<file path="config.mk">
export PLATFORM = ihp-sg13g2
export DESIGN_NAME = count7seg_mux
export DESIGN_NICKNAME = d
export VERILOG_FILES = /design/src/rtl/count7seg_mux.sv
export SDC_FILE = /design/constraint.sdc
export NUM_CORES = 1
export LEC_CHECK = 0
export BUFFER_PORTS_ARGS = -buffer_cell sg13g2_buf_1
export CAP_MARGIN = 20
export CORE_ASPECT_RATIO = 0.9
export CORE_MARGIN = 24
export CORE_UTILIZATION = 45
export CTS_BUF_LIST = sg13g2_buf_8
export DETAILED_ROUTE_END_ITERATION = 16
export PLACE_DENSITY_LB_ADDON = 0.12
export SLEW_MARGIN = 20
export SYNTH_ARGS = -nofsm -noshare
export SYNTH_HDL_FRONTEND = slang
export SYNTH_HIERARCHICAL = 1
export SYNTH_SLANG_ARGS = --single-unit
export TNS_END_PERCENT = 5
</file>
<file path="constraint.sdc">
create_clock -name CLK -period 2.4 [get_ports CLK]
set_clock_uncertainty 0.1 [all_clocks]
set_input_delay 0.24 -clock CLK [delete_from_list [all_inputs] [get_ports CLK]]
set_output_delay 0.24 -clock CLK [all_outputs]
set_load 0.01 [all_outputs]
</file>
<file path="src/rtl/count7seg_mux.sv">
// count7seg_mux: multi-digit BCD/hex up/down counter with a prescaled count
// step, synchronous load, and a time-multiplexed 7-segment display driver.

// One counter digit: increment/decrement step with carry/borrow chaining,
// plus load-value clamping for decimal mode.
module count7seg_mux_nib #(
  parameter int BCD = 1
) (
  input  logic [3:0] i_nib,
  input  logic       i_up,
  input  logic       i_cin,
  input  logic [3:0] i_ld,
  output logic [3:0] o_step,
  output logic [3:0] o_ld,
  output logic       o_cout
);
  localparam logic [3:0] MAX = (BCD != 0) ? 4'd9 : 4'd15;

  logic w_max, w_zero;

  // Step this digit only when the chain reaches it; carry/borrow out on roll.
  always_comb begin
    w_max  = (i_nib == MAX);
    w_zero = (i_nib == 4'd0);
    o_step = i_nib;
    o_cout = 1'b0;
    if (i_up) begin
      o_cout = i_cin & w_max;
      if (i_cin) o_step = w_max ? 4'd0 : 4'(i_nib + 4'd1);
    end else begin
      o_cout = i_cin & w_zero;
      if (i_cin) o_step = w_zero ? MAX : 4'(i_nib - 4'd1);
    end
    o_ld = ((BCD != 0) && (i_ld > 4'd9)) ? 4'd9 : i_ld;
  end
endmodule

module count7seg_mux #(
  parameter int DIGITS     = 4,
  parameter int TICK_DIV   = 50000,
  parameter int SCAN_DIV   = 500,
  parameter int BCD        = 1,
  parameter int LZB        = 1,
  parameter int ACTIVE_LOW = 0
) (
  input  logic                  CLK,
  input  logic                  RES,
  input  logic                  EN,
  input  logic                  DIR,
  input  logic                  LOAD,
  input  logic [4*DIGITS-1:0]   LDVAL,
  input  logic [DIGITS-1:0]     DP,
  output logic [7:0]            Y,
  output logic [DIGITS-1:0]     AN,
  output logic [4*DIGITS-1:0]   CNT,
  output logic                  WRAP,
  output logic                  C
);
  localparam int   PW = (TICK_DIV > 1) ? $clog2(TICK_DIV) : 1;
  localparam int   SW = (SCAN_DIV > 1) ? $clog2(SCAN_DIV) : 1;
  localparam int   IW = (DIGITS > 1) ? $clog2(DIGITS) : 1;
  localparam logic AL = (ACTIVE_LOW != 0);

  logic [DIGITS-1:0][3:0] r_cnt, w_step, w_ld;
  logic [DIGITS:0]        w_carry;
  logic [DIGITS:0]        w_lz;
  logic [PW-1:0]          r_pre;
  logic [SW-1:0]          r_scan;
  logic [IW-1:0]          r_idx;
  logic                   r_wrap;
  logic [7:0]             r_y;
  logic [DIGITS-1:0]      r_an;
  logic                   w_pre_tc, w_tick, w_scan_tc, w_blank;
  logic [3:0]             w_nib;
  logic [6:0]             w_seg;
  logic [7:0]             w_y;
  logic [DIGITS-1:0]      w_an;

  // Least significant digit always steps; higher digits step on carry/borrow.
  assign w_carry[0]      = 1'b1;
  // A digit is a leading zero when it and every digit above it are zero.
  assign w_lz[DIGITS]    = 1'b1;

  for (genvar g = 0; g < DIGITS; g++) begin : g_nib
    count7seg_mux_nib #(.BCD(BCD)) u_nib (
      .i_nib  (r_cnt[g]),
      .i_up   (DIR),
      .i_cin  (w_carry[g]),
      .i_ld   (LDVAL[4*g +: 4]),
      .o_step (w_step[g]),
      .o_ld   (w_ld[g]),
      .o_cout (w_carry[g+1])
    );
    assign w_lz[g] = (r_cnt[g] == 4'd0) & w_lz[g+1];
  end

  assign w_pre_tc  = (r_pre == PW'(TICK_DIV - 1));
  assign w_tick    = EN & w_pre_tc & ~LOAD;
  assign w_scan_tc = (r_scan == SW'(SCAN_DIV - 1));

  // Count prescaler: frozen by EN=0, restarted by a load.
  always_ff @(posedge CLK or negedge RES) begin
    if (!RES)          r_pre <= '0;
    else if (LOAD)     r_pre <= '0;
    else if (EN)       r_pre <= w_pre_tc ? '0 : PW'(r_pre + 1'b1);
  end

  // Counter and wrap pulse; load wins over a coincident tick.
  always_ff @(posedge CLK or negedge RES) begin
    if (!RES) begin
      r_cnt  <= '0;
      r_wrap <= 1'b0;
    end else begin
      r_wrap <= w_tick & w_carry[DIGITS];
      if (LOAD)        r_cnt <= w_ld;
      else if (w_tick) r_cnt <= w_step;
    end
  end

  // Free-running scan divider stepping the selected digit.
  always_ff @(posedge CLK or negedge RES) begin
    if (!RES) begin
      r_scan <= '0;
      r_idx  <= '0;
    end else if (w_scan_tc) begin
      r_scan <= '0;
      r_idx  <= (r_idx == IW'(DIGITS - 1)) ? '0 : IW'(r_idx + 1'b1);
    end else begin
      r_scan <= SW'(r_scan + 1'b1);
    end
  end

  // Segment decode of the selected digit, blanking and polarity.
  always_comb begin
    w_nib = r_cnt[r_idx];
    case (w_nib)
      4'h0: w_seg = 7'b1111110;
      4'h1: w_seg = 7'b0110000;
      4'h2: w_seg = 7'b1101101;
      4'h3: w_seg = 7'b1111001;
      4'h4: w_seg = 7'b0110011;
      4'h5: w_seg = 7'b1011011;
      4'h6: w_seg = 7'b1011111;
      4'h7: w_seg = 7'b1110000;
      4'h8: w_seg = 7'b1111111;
      4'h9: w_seg = 7'b1111011;
      4'hA: w_seg = 7'b1110111;
      4'hB: w_seg = 7'b0011111;
      4'hC: w_seg = 7'b1001110;
      4'hD: w_seg = 7'b0111101;
      4'hE: w_seg = 7'b1001111;
      4'hF: w_seg = 7'b1000111;
      default: w_seg = 7'b0000000;
    endcase
    w_blank = (LZB != 0) && (r_idx != '0) && w_lz[r_idx];
    w_y     = {(w_blank ? 7'b0000000 : w_seg), DP[r_idx]} ^ {8{AL}};
    w_an    = (DIGITS'(1) << r_idx) ^ {DIGITS{AL}};
  end

  // Display pin register; resets to digit 0 showing "0".
  always_ff @(posedge CLK or negedge RES) begin
    if (!RES) begin
      r_y  <= 8'hFC ^ {8{AL}};
      r_an <= DIGITS'(1) ^ {DIGITS{AL}};
    end else begin
      r_y  <= w_y;
      r_an <= w_an;
    end
  end

  assign Y    = r_y;
  assign AN   = r_an;
  assign CNT  = r_cnt;
  assign WRAP = r_wrap;
  assign C    = AL;
endmodule

</file>
<file path="ihp-sg13g2_excerpts/config.mk">
# Some lines of ihp-sg13g2/config.mk
# The design's config.mk overrides what is set with ?=.
export DONT_USE_CELLS += \
sg13g2_lgcp_1 \
sg13g2_sighold \
sg13g2_slgcp_1 \
sg13g2_dfrbp_2
export IO_PLACER_V ?= Metal2
export IO_PLACER_H ?= Metal3
export CORE_MARGIN ?= 17.5
export PLACE_DENSITY ?= 0.65
export MIN_ROUTING_LAYER    ?= Metal2
export MAX_ROUTING_LAYER    ?= Metal5
</file>
<file path="ihp-sg13g2_excerpts/tech.lef">
# Some lines of ihp-sg13g2/lef/sg13g2_tech.lef
LAYER Metal1
  TYPE ROUTING ;
  DIRECTION HORIZONTAL ;
  PITCH 0.42 ;
  WIDTH 0.16 ;
END Metal1
LAYER Metal2
  TYPE ROUTING ;
  DIRECTION VERTICAL ;
  PITCH 0.48 ;
  WIDTH 0.20 ;
END Metal2
LAYER Metal3
  TYPE ROUTING ;
  DIRECTION HORIZONTAL ;
  PITCH 0.42 ;
  WIDTH 0.20 ;
END Metal3
LAYER Metal4
  TYPE ROUTING ;
  DIRECTION VERTICAL ;
  PITCH 0.48 ;
  WIDTH 0.20 ;
END Metal4
LAYER Metal5
  TYPE ROUTING ;
  DIRECTION HORIZONTAL ;
  PITCH 0.42 ;
  WIDTH 0.20 ;
END Metal5
# Some lines of ihp-sg13g2/lef/sg13g2_stdcell.lef
SITE CoreSite
  CLASS CORE ;
  SIZE 0.48 BY 3.78 ;
END CoreSite
</file>
<file path="ihp-sg13g2_excerpts/setRC.tcl">
# Some lines of ihp-sg13g2/setRC.tcl
# kohm/um and pF/um, for estimates until the routed wires are extracted.
set_layer_rc -layer Metal2 -resistance 2.53519E-03 -capacitance 1.69121E-04
set_layer_rc -layer Metal3 -resistance 1.54329E-03 -capacitance 1.82832E-04
set_layer_rc -layer Metal4 -resistance 6.31424E-04 -capacitance 1.66454E-04
set_layer_rc -layer Metal5 -resistance 6.84051E-04 -capacitance 8.57431E-05
set_wire_rc -signal -resistance 2.07259E-03 -capacitance 1.73072E-04
set_wire_rc -clock -resistance 2.48603E-03 -capacitance 1.44812E-04
</file>
<file path="ihp-sg13g2_excerpts/cells.lib">
/* Parts of the Liberty data used for synthesis and timing (excerpt, values as in the source). It
   holds, for a selection of cell families, the type with the most instances after synthesis. Some
   cells of the worst setup path after synthesis are included. Some of that path's arcs have their
   delay table, in full. Of an arc's conditions, only those that set its delay on the path are kept.
   The other tables are samples, cut to their first index points. Other cells, attributes and tables
   are omitted. */
/* ihp-sg13g2/lib/sg13g2_stdcell_typ_1p20V_25C.lib */
library (sg13g2_stdcell_typ_1p20V_25C) {
  delay_model : table_lookup;
  capacitive_load_unit (1,pf);
  leakage_power_unit : "1pW";
  time_unit : "1ns";
  voltage_unit : "1V";
  nom_temperature : 25;
  nom_voltage : 1.2;
  operating_conditions (sg13g2_stdcell_typ_1p20V_25C) {
    process : 1;
    temperature : 25;
    voltage : 1.2;
  }
  power_lut_template (POWER_7x7ds1) {
    variable_1 : input_transition_time;
    variable_2 : total_output_net_capacitance;
  }
  lu_table_template (TIMING_DELAY_7x7ds1) {
    variable_1 : input_net_transition;
    variable_2 : total_output_net_capacitance;
  }
  power_lut_template (passive_POWER_7x1ds1) {
    variable_1 : input_transition_time;
  }
  cell (sg13g2_a21oi_1) {
    area : 9.072;
    pin (Y) {
      direction : "output";
      function : "!((A1*A2)+B1)";
      timing () {
        related_pin : "A2";
        timing_sense : negative_unate;
        timing_type : combinational;
        cell_fall (TIMING_DELAY_7x7ds1) {
          index_1 ("0.0186, 0.0966, 0.174, 0.3294, 0.6408, 1.263, 2.5074");
          index_2 ("0.001, 0.0234, 0.039, 0.0648, 0.108, 0.18, 0.3");
          values ( \
            "0.0437264, 0.138243, 0.202253, 0.307777, 0.484323, 0.777835, 1.26719", \
            "0.0725252, 0.175583, 0.240124, 0.345771, 0.522307, 0.816419, 1.30523", \
            "0.0914559, 0.207923, 0.275062, 0.381905, 0.558629, 0.85247, 1.34211", \
            "0.117786, 0.261257, 0.336195, 0.449849, 0.629933, 0.924408, 1.41415", \
            "0.153592, 0.344823, 0.436272, 0.566693, 0.762833, 1.06775, 1.55973", \
            "0.200996, 0.46861, 0.587389, 0.752247, 0.983912, 1.32493, 1.84301", \
            "0.265774, 0.637842, 0.805929, 1.027, 1.32473, 1.73945, 2.33171" \
          );
        }
      }
    }
    pin (A1) {
      direction : "input";
      capacitance : 0.00301392;
    }
    pin (A2) {
      direction : "input";
      capacitance : 0.00304949;
    }
    pin (B1) {
      direction : "input";
      capacitance : 0.00287829;
    }
  }
  cell (sg13g2_dfrbpq_1) {
    area : 48.9888;
    cell_leakage_power : 510.516;
    pin (Q) {
      direction : "output";
      function : "IQ";
    }
    pin (CLK) {
      direction : "input";
      capacitance : 0.00276968;
      internal_power () {
        rise_power (passive_POWER_7x1ds1) {
          index_1 ("0.0186, 0.0966, 0.174");
          values ( \
            "0.0110468, 0.0106605, 0.0106869" \
          );
        }
      }
    }
    pin (D) {
      direction : "input";
      capacitance : 0.00141962;
    }
    pin (RESET_B) {
      direction : "input";
      capacitance : 0.00508666;
    }
    ff (IQ,IQN) {
      clear : "RESET_B'";
      clocked_on : "CLK";
      next_state : "D";
    }
  }
  cell (sg13g2_mux2_1) {
    area : 18.144;
    cell_leakage_power : 246.339;
    pin (X) {
      direction : "output";
      function : "(!S*A0)+(S*A1)";
      internal_power () {
        related_pin : "S";
        rise_power (POWER_7x7ds1) {
          index_1 ("0.0186, 0.0966, 0.174");
          index_2 ("0.001, 0.0234, 0.039");
          values ( \
            "0.00907677, 0.00945737, 0.00948487", \
            "0.00898543, 0.00934673, 0.00940513", \
            "0.00895423, 0.00924473, 0.00930633" \
          );
        }
      }
    }
    pin (A0) {
      direction : "input";
      capacitance : 0.00278055;
    }
    pin (A1) {
      direction : "input";
      capacitance : 0.00288461;
    }
    pin (S) {
      direction : "input";
      capacitance : 0.00505031;
    }
  }
  cell (sg13g2_nor2_1) {
    area : 7.2576;
    cell_leakage_power : 82.9235;
    pin (Y) {
      direction : "output";
      function : "!(A+B)";
    }
    pin (A) {
      direction : "input";
      capacitance : 0.00304068;
    }
    pin (B) {
      direction : "input";
      capacitance : 0.00291906;
    }
  }
  cell (sg13g2_nor3_1) {
    area : 9.072;
    pin (Y) {
      direction : "output";
      function : "!(A+B+C)";
      timing () {
        related_pin : "B";
        timing_sense : negative_unate;
        timing_type : combinational;
        cell_rise (TIMING_DELAY_7x7ds1) {
          index_1 ("0.0186, 0.0966, 0.174, 0.3294, 0.6408, 1.263, 2.5074");
          index_2 ("0.001, 0.0234, 0.039, 0.0648, 0.108, 0.18, 0.3");
          values ( \
            "0.0713288, 0.270165, 0.406929, 0.632144, 1.00944, 1.63824, 2.68612", \
            "0.0964829, 0.298894, 0.436026, 0.66196, 1.03993, 1.66866, 2.71678", \
            "0.112423, 0.325133, 0.462346, 0.688677, 1.06671, 1.69619, 2.74478", \
            "0.133441, 0.375226, 0.51581, 0.743072, 1.12124, 1.75103, 2.80035", \
            "0.161297, 0.45986, 0.614888, 0.851935, 1.23404, 1.86441, 2.91316", \
            "0.203621, 0.587076, 0.772111, 1.03961, 1.44614, 2.08793, 3.13766", \
            "0.268895, 0.768212, 1.00489, 1.33168, 1.80298, 2.50073, 3.58586" \
          );
        }
      }
    }
    pin (A) {
      direction : "input";
      capacitance : 0.00301098;
    }
    pin (B) {
      direction : "input";
      capacitance : 0.00302226;
    }
    pin (C) {
      direction : "input";
      capacitance : 0.00289876;
    }
  }
  cell (sg13g2_o21ai_1) {
    area : 9.072;
    cell_leakage_power : 126.64;
    pin (Y) {
      direction : "output";
      function : "!((A1+A2)*B1)";
      timing () {
        related_pin : "B1";
        timing_sense : negative_unate;
        timing_type : combinational;
        when : "(!A1 * A2)";
        cell_fall (TIMING_DELAY_7x7ds1) {
          index_1 ("0.0186, 0.0966, 0.174, 0.3294, 0.6408, 1.263, 2.5074");
          index_2 ("0.001, 0.0234, 0.039, 0.0648, 0.108, 0.18, 0.3");
          values ( \
            "0.0305325, 0.125421, 0.189685, 0.295857, 0.473533, 0.769475, 1.2627", \
            "0.0513187, 0.164905, 0.230136, 0.336448, 0.514298, 0.81075, 1.30396", \
            "0.0623565, 0.198658, 0.268314, 0.376429, 0.554242, 0.850408, 1.34397", \
            "0.0764785, 0.250706, 0.332275, 0.450627, 0.633447, 0.929889, 1.42266", \
            "0.0946925, 0.325776, 0.429484, 0.57201, 0.778373, 1.08925, 1.58432", \
            "0.116567, 0.429012, 0.565673, 0.750947, 1.00547, 1.36629, 1.89842", \
            "0.139551, 0.558188, 0.747135, 0.995308, 1.33004, 1.78661, 2.42144" \
          );
        }
      }
    }
    pin (A1) {
      direction : "input";
      capacitance : 0.00337155;
    }
    pin (A2) {
      direction : "input";
      capacitance : 0.0033406;
    }
    pin (B1) {
      direction : "input";
      capacitance : 0.00320963;
    }
  }
}
</file>
### The excerpt's cells in the synthesized netlist

Instances and area:

| library cell | count | area of all instances (um^2) |
|---|---|---|
| dfrbpq_1 | 56 | 2,743.4 |
| o21ai_1 | 37 | 335.7 |
| nor2_1 | 37 | 268.5 |
| mux2_1 | 34 | 616.9 |
| a21oi_1 | 19 | 172.4 |
| nor3_1 | 16 | 145.2 |
| other types (29) | 210 | 2,320.4 |
| total | 409 | 6,602.4 |

### Worst setup path after synthesis, arc by arc

OpenSTA, ideal clock, no wires.

| launch | value |
|---|---|
| kind | register to register |
| launch clock arrival | 0.0000 ns |

Arc by arc:

| library cell | pins | edge in and out | slew at the input (ns) | fanout | output load (pF) | cell delay (ns) | output arrival (ns) |
|---|---|---|---|---|---|---|---|
| dfrbpq_1 | CLK->Q | rise->rise | 0.0000 | 11 | 0.0439 | 0.2693 | 0.2693 |
| and2_1 | A->X | rise->rise | 0.1851 | 3 | 0.0097 | 0.1493 | 0.4186 |
| a21oi_1 | A2->Y | rise->fall | 0.0569 | 1 | 0.0028 | 0.0659 | 0.4845 |
| nor3_1 | C->Y | fall->rise | 0.0606 | 7 | 0.0248 | 0.2837 | 0.7682 |
| nand2b_1 | B->Y | rise->fall | 0.3405 | 2 | 0.0063 | 0.1323 | 0.9005 |
| nor3_1 | B->Y | fall->rise | 0.0884 | 7 | 0.0248 | 0.3078 | 1.2083 |
| nand2b_1 | B->Y | rise->fall | 0.3408 | 2 | 0.0063 | 0.1323 | 1.3406 |
| nor3_1 | B->Y | fall->rise | 0.0884 | 7 | 0.0248 | 0.3078 | 1.6485 |
| nand3_1 | A->Y | rise->fall | 0.3408 | 1 | 0.0032 | 0.1291 | 1.7775 |
| o21ai_1 | A2->Y | fall->rise | 0.1021 | 1 | 0.0033 | 0.1063 | 1.8838 |
| o21ai_1 | B1->Y | rise->fall | 0.0811 | 1 | 0.0027 | 0.0557 | 1.9395 |
| mux2_1 | A0->X | fall->fall | 0.0403 | 1 | 0.0027 | 0.1118 | 2.0513 |
| mux2_1 | A0->X | fall->fall | 0.0348 | 1 | 0.0014 | 0.1052 | 2.1565 |

| at the end point | value |
|---|---|
| data arrival time | 2.1565 ns |
| required time | 2.1773 ns |
| path slack | 0.0208 ns |

==> key figures <==
Outcome
  – Status: finished, final reports clean

STA
  – RSZ-0062 raised after global routing: false
  – TNS Setup: 0 ns
  – Period utilization: 82.7%
  – WHS: 0.191 ns
  – Tmin final: 1.98 ns
  – Rel. slew slack: 85.3%
  – Final Hold Fails: 0
  – Max Freq: 504 MHz
  – Actual transition at the worst max-transition pin: 0.370 ns
  – Final setup fails: 0
  – Max-fanout violation count: 0
  – Slew Viols, Final: 0

Layout
  – Nets: 530
  – Share of cells above drive strength 1: 3.78%
  – Finished Core Util: 52.5%
  – Area growth, synth to finish: 11.3%
  – N_diodes: 0

Floorplanning
  – Die width: 176 um
  – Core Region: 14000 um^2
  – Tap Count: 0
  – Site row count: 29
  – Initial Utilization: 47.2%
  – DIE AREA: 28600 um^2
  – # IOs: 55
  – Die Span Y: 163 um

Setup path
  – Critical Path RT: 2.36 ns
  – CP Class: flop to flop
  – Crit-path cells: and2_1, a21oi_1, nor3_1, nand2b_1, nor3_1, nand2b_1, nor3_1, buf_1, nand3_1, o21ai_1, o21ai_1, mux2_1, mux2_1
  – Cell mode on critical path: nor3_1
  – Type of origin of the critical path: flop
  – Slowest cell on the critical path: dfrbpq_1
  – Data arrival time of the worst path: 1.94 ns
  – Crit-path max FO: 7
  – CP max stage delay: 0.24 ns
  – CP endpoint kind: flop

Min path
  – Hold Crit Class: flop to flop

Placement
  – Final HPWL DP: 9.58 mm
  – I/O Buffers: 53
  – GP Congestion: 0.520

Global route
  – Initial antenna violation count: 0
  – GR Util All Layers: 6.01%
  – Largest net degree at the start of global routing: 9
  – First-pass GRT wire length: 19.9 mm
  – Number of global-route vias before repair: 3127
  – Gr ovfl total: 0

Synth
  – Commonest cells post-synth: 56 x dfrbpq_1, 37 x nor2_1, 37 x o21ai_1, 34 x mux2_1, 32 x nand2b_1
  – Avg Inst Size Synth: 16.1 um^2
  – Area leader, netlist: dfrbpq_1
  – Post-synthesis cell type count: 35
  – Mapped cell area: 6600 um^2
  – Sequential fraction of the synthesis area: 41.6%
  – Main flop type after synthesis: dfrbpq_1
  – Number of synthesized register bits: 56
  – Synth area leaders: dfrbpq_1 42%, mux2_1 9.3%, o21ai_1 5.1%
  – Ys Warns: 7
  – Cells after synthesis: 409
  – Most numerous cell in the Yosys netlist: dfrbpq_1
  – Post-synth top area share: 41.6%

Power
  – Sequential share of power: 58.0%
  – Worst vdd ir: 5120 uV
  – NetSw: 581 uW
  – Switching part of the total power: 23.2%
  – Clock share of power: 19.9%
  – Lkg Pwr: 441 nW
  – Comb power frac: 22.1%
  – Pwr dens: 341 nW/um^2
  – Internal: 1.92 mW

Job
  – Max Cap Violations: 0

Clocking
  – CTS root buffer: buf_8
  – Post-CTS Setup Bufs: 0
  – Worst-path clk slew: 0.03 ns
  – Number of CTS-inserted buffers: 9
  – Post_cts resized: 0
  – Max Buffers Root-to-Sink: 2
  – CTS tree: done
  – CTS H-tree depth: 3
  – Clock Sink Count: 56
  – CTS Hold Bufs: 0
  – Clock Latency Late Sink: 0.18 ns

Detailed routing
  – WL Metal4: 184 um
  – DR WL/cell: 24.3 um
  – Vias/cell: 6.04
  – Drt first pass iters: 4
  – DR iter-0 viols: 241
  – Total number of vias: 3038
  – WL Metal2: 6.62 mm
  – Routed wire length: 12.2 mm
  – Uppermost layer routed: Metal4
  – DRT antenna net count: 0
  – Metal3 WL post-DR: 5.42 mm
  – DRC: 0
==> per-layer routing <==
metal / up-vias / GRT usage [%]
Metal1: 1641 / -
Metal5: - / 0
Metal2: 1356 / 15.5
Metal3: 41 / 9.29
Metal4: 0 / 0
==> per-stage QoR <==
step	instances	cell area [um^2]	setup WS (ns)	power, mW
CTS	503	7350	0.427	2.53
global route	503	7350	0.222	2.64
detailed placement	494	7130	0.347	2.02
global placement	494	7130	0.439	2.02
finish	503	7350	0.416	2.50
floorplan	415	6650	0.0208	1.83
==> cells in the final DEF, fill, tap and decap left out, types with 9 or more instances in the layout <==
| master | n |
|---|---|
| inv_1 | 17 |
| nor2_1 | 37 |
| dfrbpq_1 | 56 |
| nor3_1 | 16 |
| xnor2_1 | 14 |
| nand2b_1 | 32 |
| buf_1 | 95 |
| xor2_1 | 15 |
| nand2_1 | 22 |
| o21ai_1 | 37 |
| mux2_1 | 34 |
| nor2b_1 | 18 |
| a21oi_1 | 19 |
| nand3_1 | 13 |
| buf_8 | 9 |
==> flip-flops by register name, indices dropped and copies added, names as in the netlist <==
| signal | flops |
|---|---|
| r_idx | 2 |
| r_pre | 16 |
| CNT | 16 |
| Y | 8 |
| AN | 4 |
| WRAP | 1 |
| r_scan | 9 |
==> power groups by stage <==
stage	Clock, mW	Combinational (mW)	Sequential, mW
final	0.499	0.552	1.45
after global routing	0.548	0.624	1.46
after CTS	0.517	0.558	1.45
after detailed placement	0	0.557	1.47
after global placement	0	0.551	1.46
after floorplan	0	0.329	1.50
==> final cells by class <==
type                       instances  area [um^2]
fill                             832         6650
multi-input combinational        316         3530
sequential                        56         2740
timing repair buffer              97          708
clock buffer                       9          212
inverter                          17         92.5
tie                                8         58.1
==> path summary, 6_finish.rpt <==
kind	to	slack, ns	depth (start not counted)	from
max in group asynchronous	Y[5]$_DFF_PN1_	1.30	4	RES
setup reg to reg	CNT[15]$_DFFE_PN0P_	0.42	13	CNT[0]$_DFFE_PN0P_
hold reg to reg	r_scan[3]$_DFF_PN0_	0.19	1	r_scan[3]$_DFF_PN0_
hold / removal	r_scan[3]$_DFF_PN0_	0.19	1	r_scan[3]$_DFF_PN0_
setup / recovery	CNT[15]$_DFFE_PN0P_	0.42	13	CNT[0]$_DFFE_PN0P_
min in group asynchronous	r_pre[4]$_DFFE_PN0P_	0.27	1	RES
==> logic make-up after synthesis <==
group                  share of synthesized area (%)
AO/OA/AOI/OAI                                   9.89
flip-flops                                      41.6
XOR/XNOR                                        6.38
multiplexers                                    12.2
buffers and inverters                           4.73
AND/OR/NAND/NOR                                 25.0
other                                          0.220
==> critical path: cells and delay by family, from the launching register on <==
kind            cells  cell delay [ns]
simple gates        7             0.87
compound gates      3             0.26
mux                 2             0.23
buf+inv             1             0.17
flops               1             0.24
(Power assumes the default switching activity.)
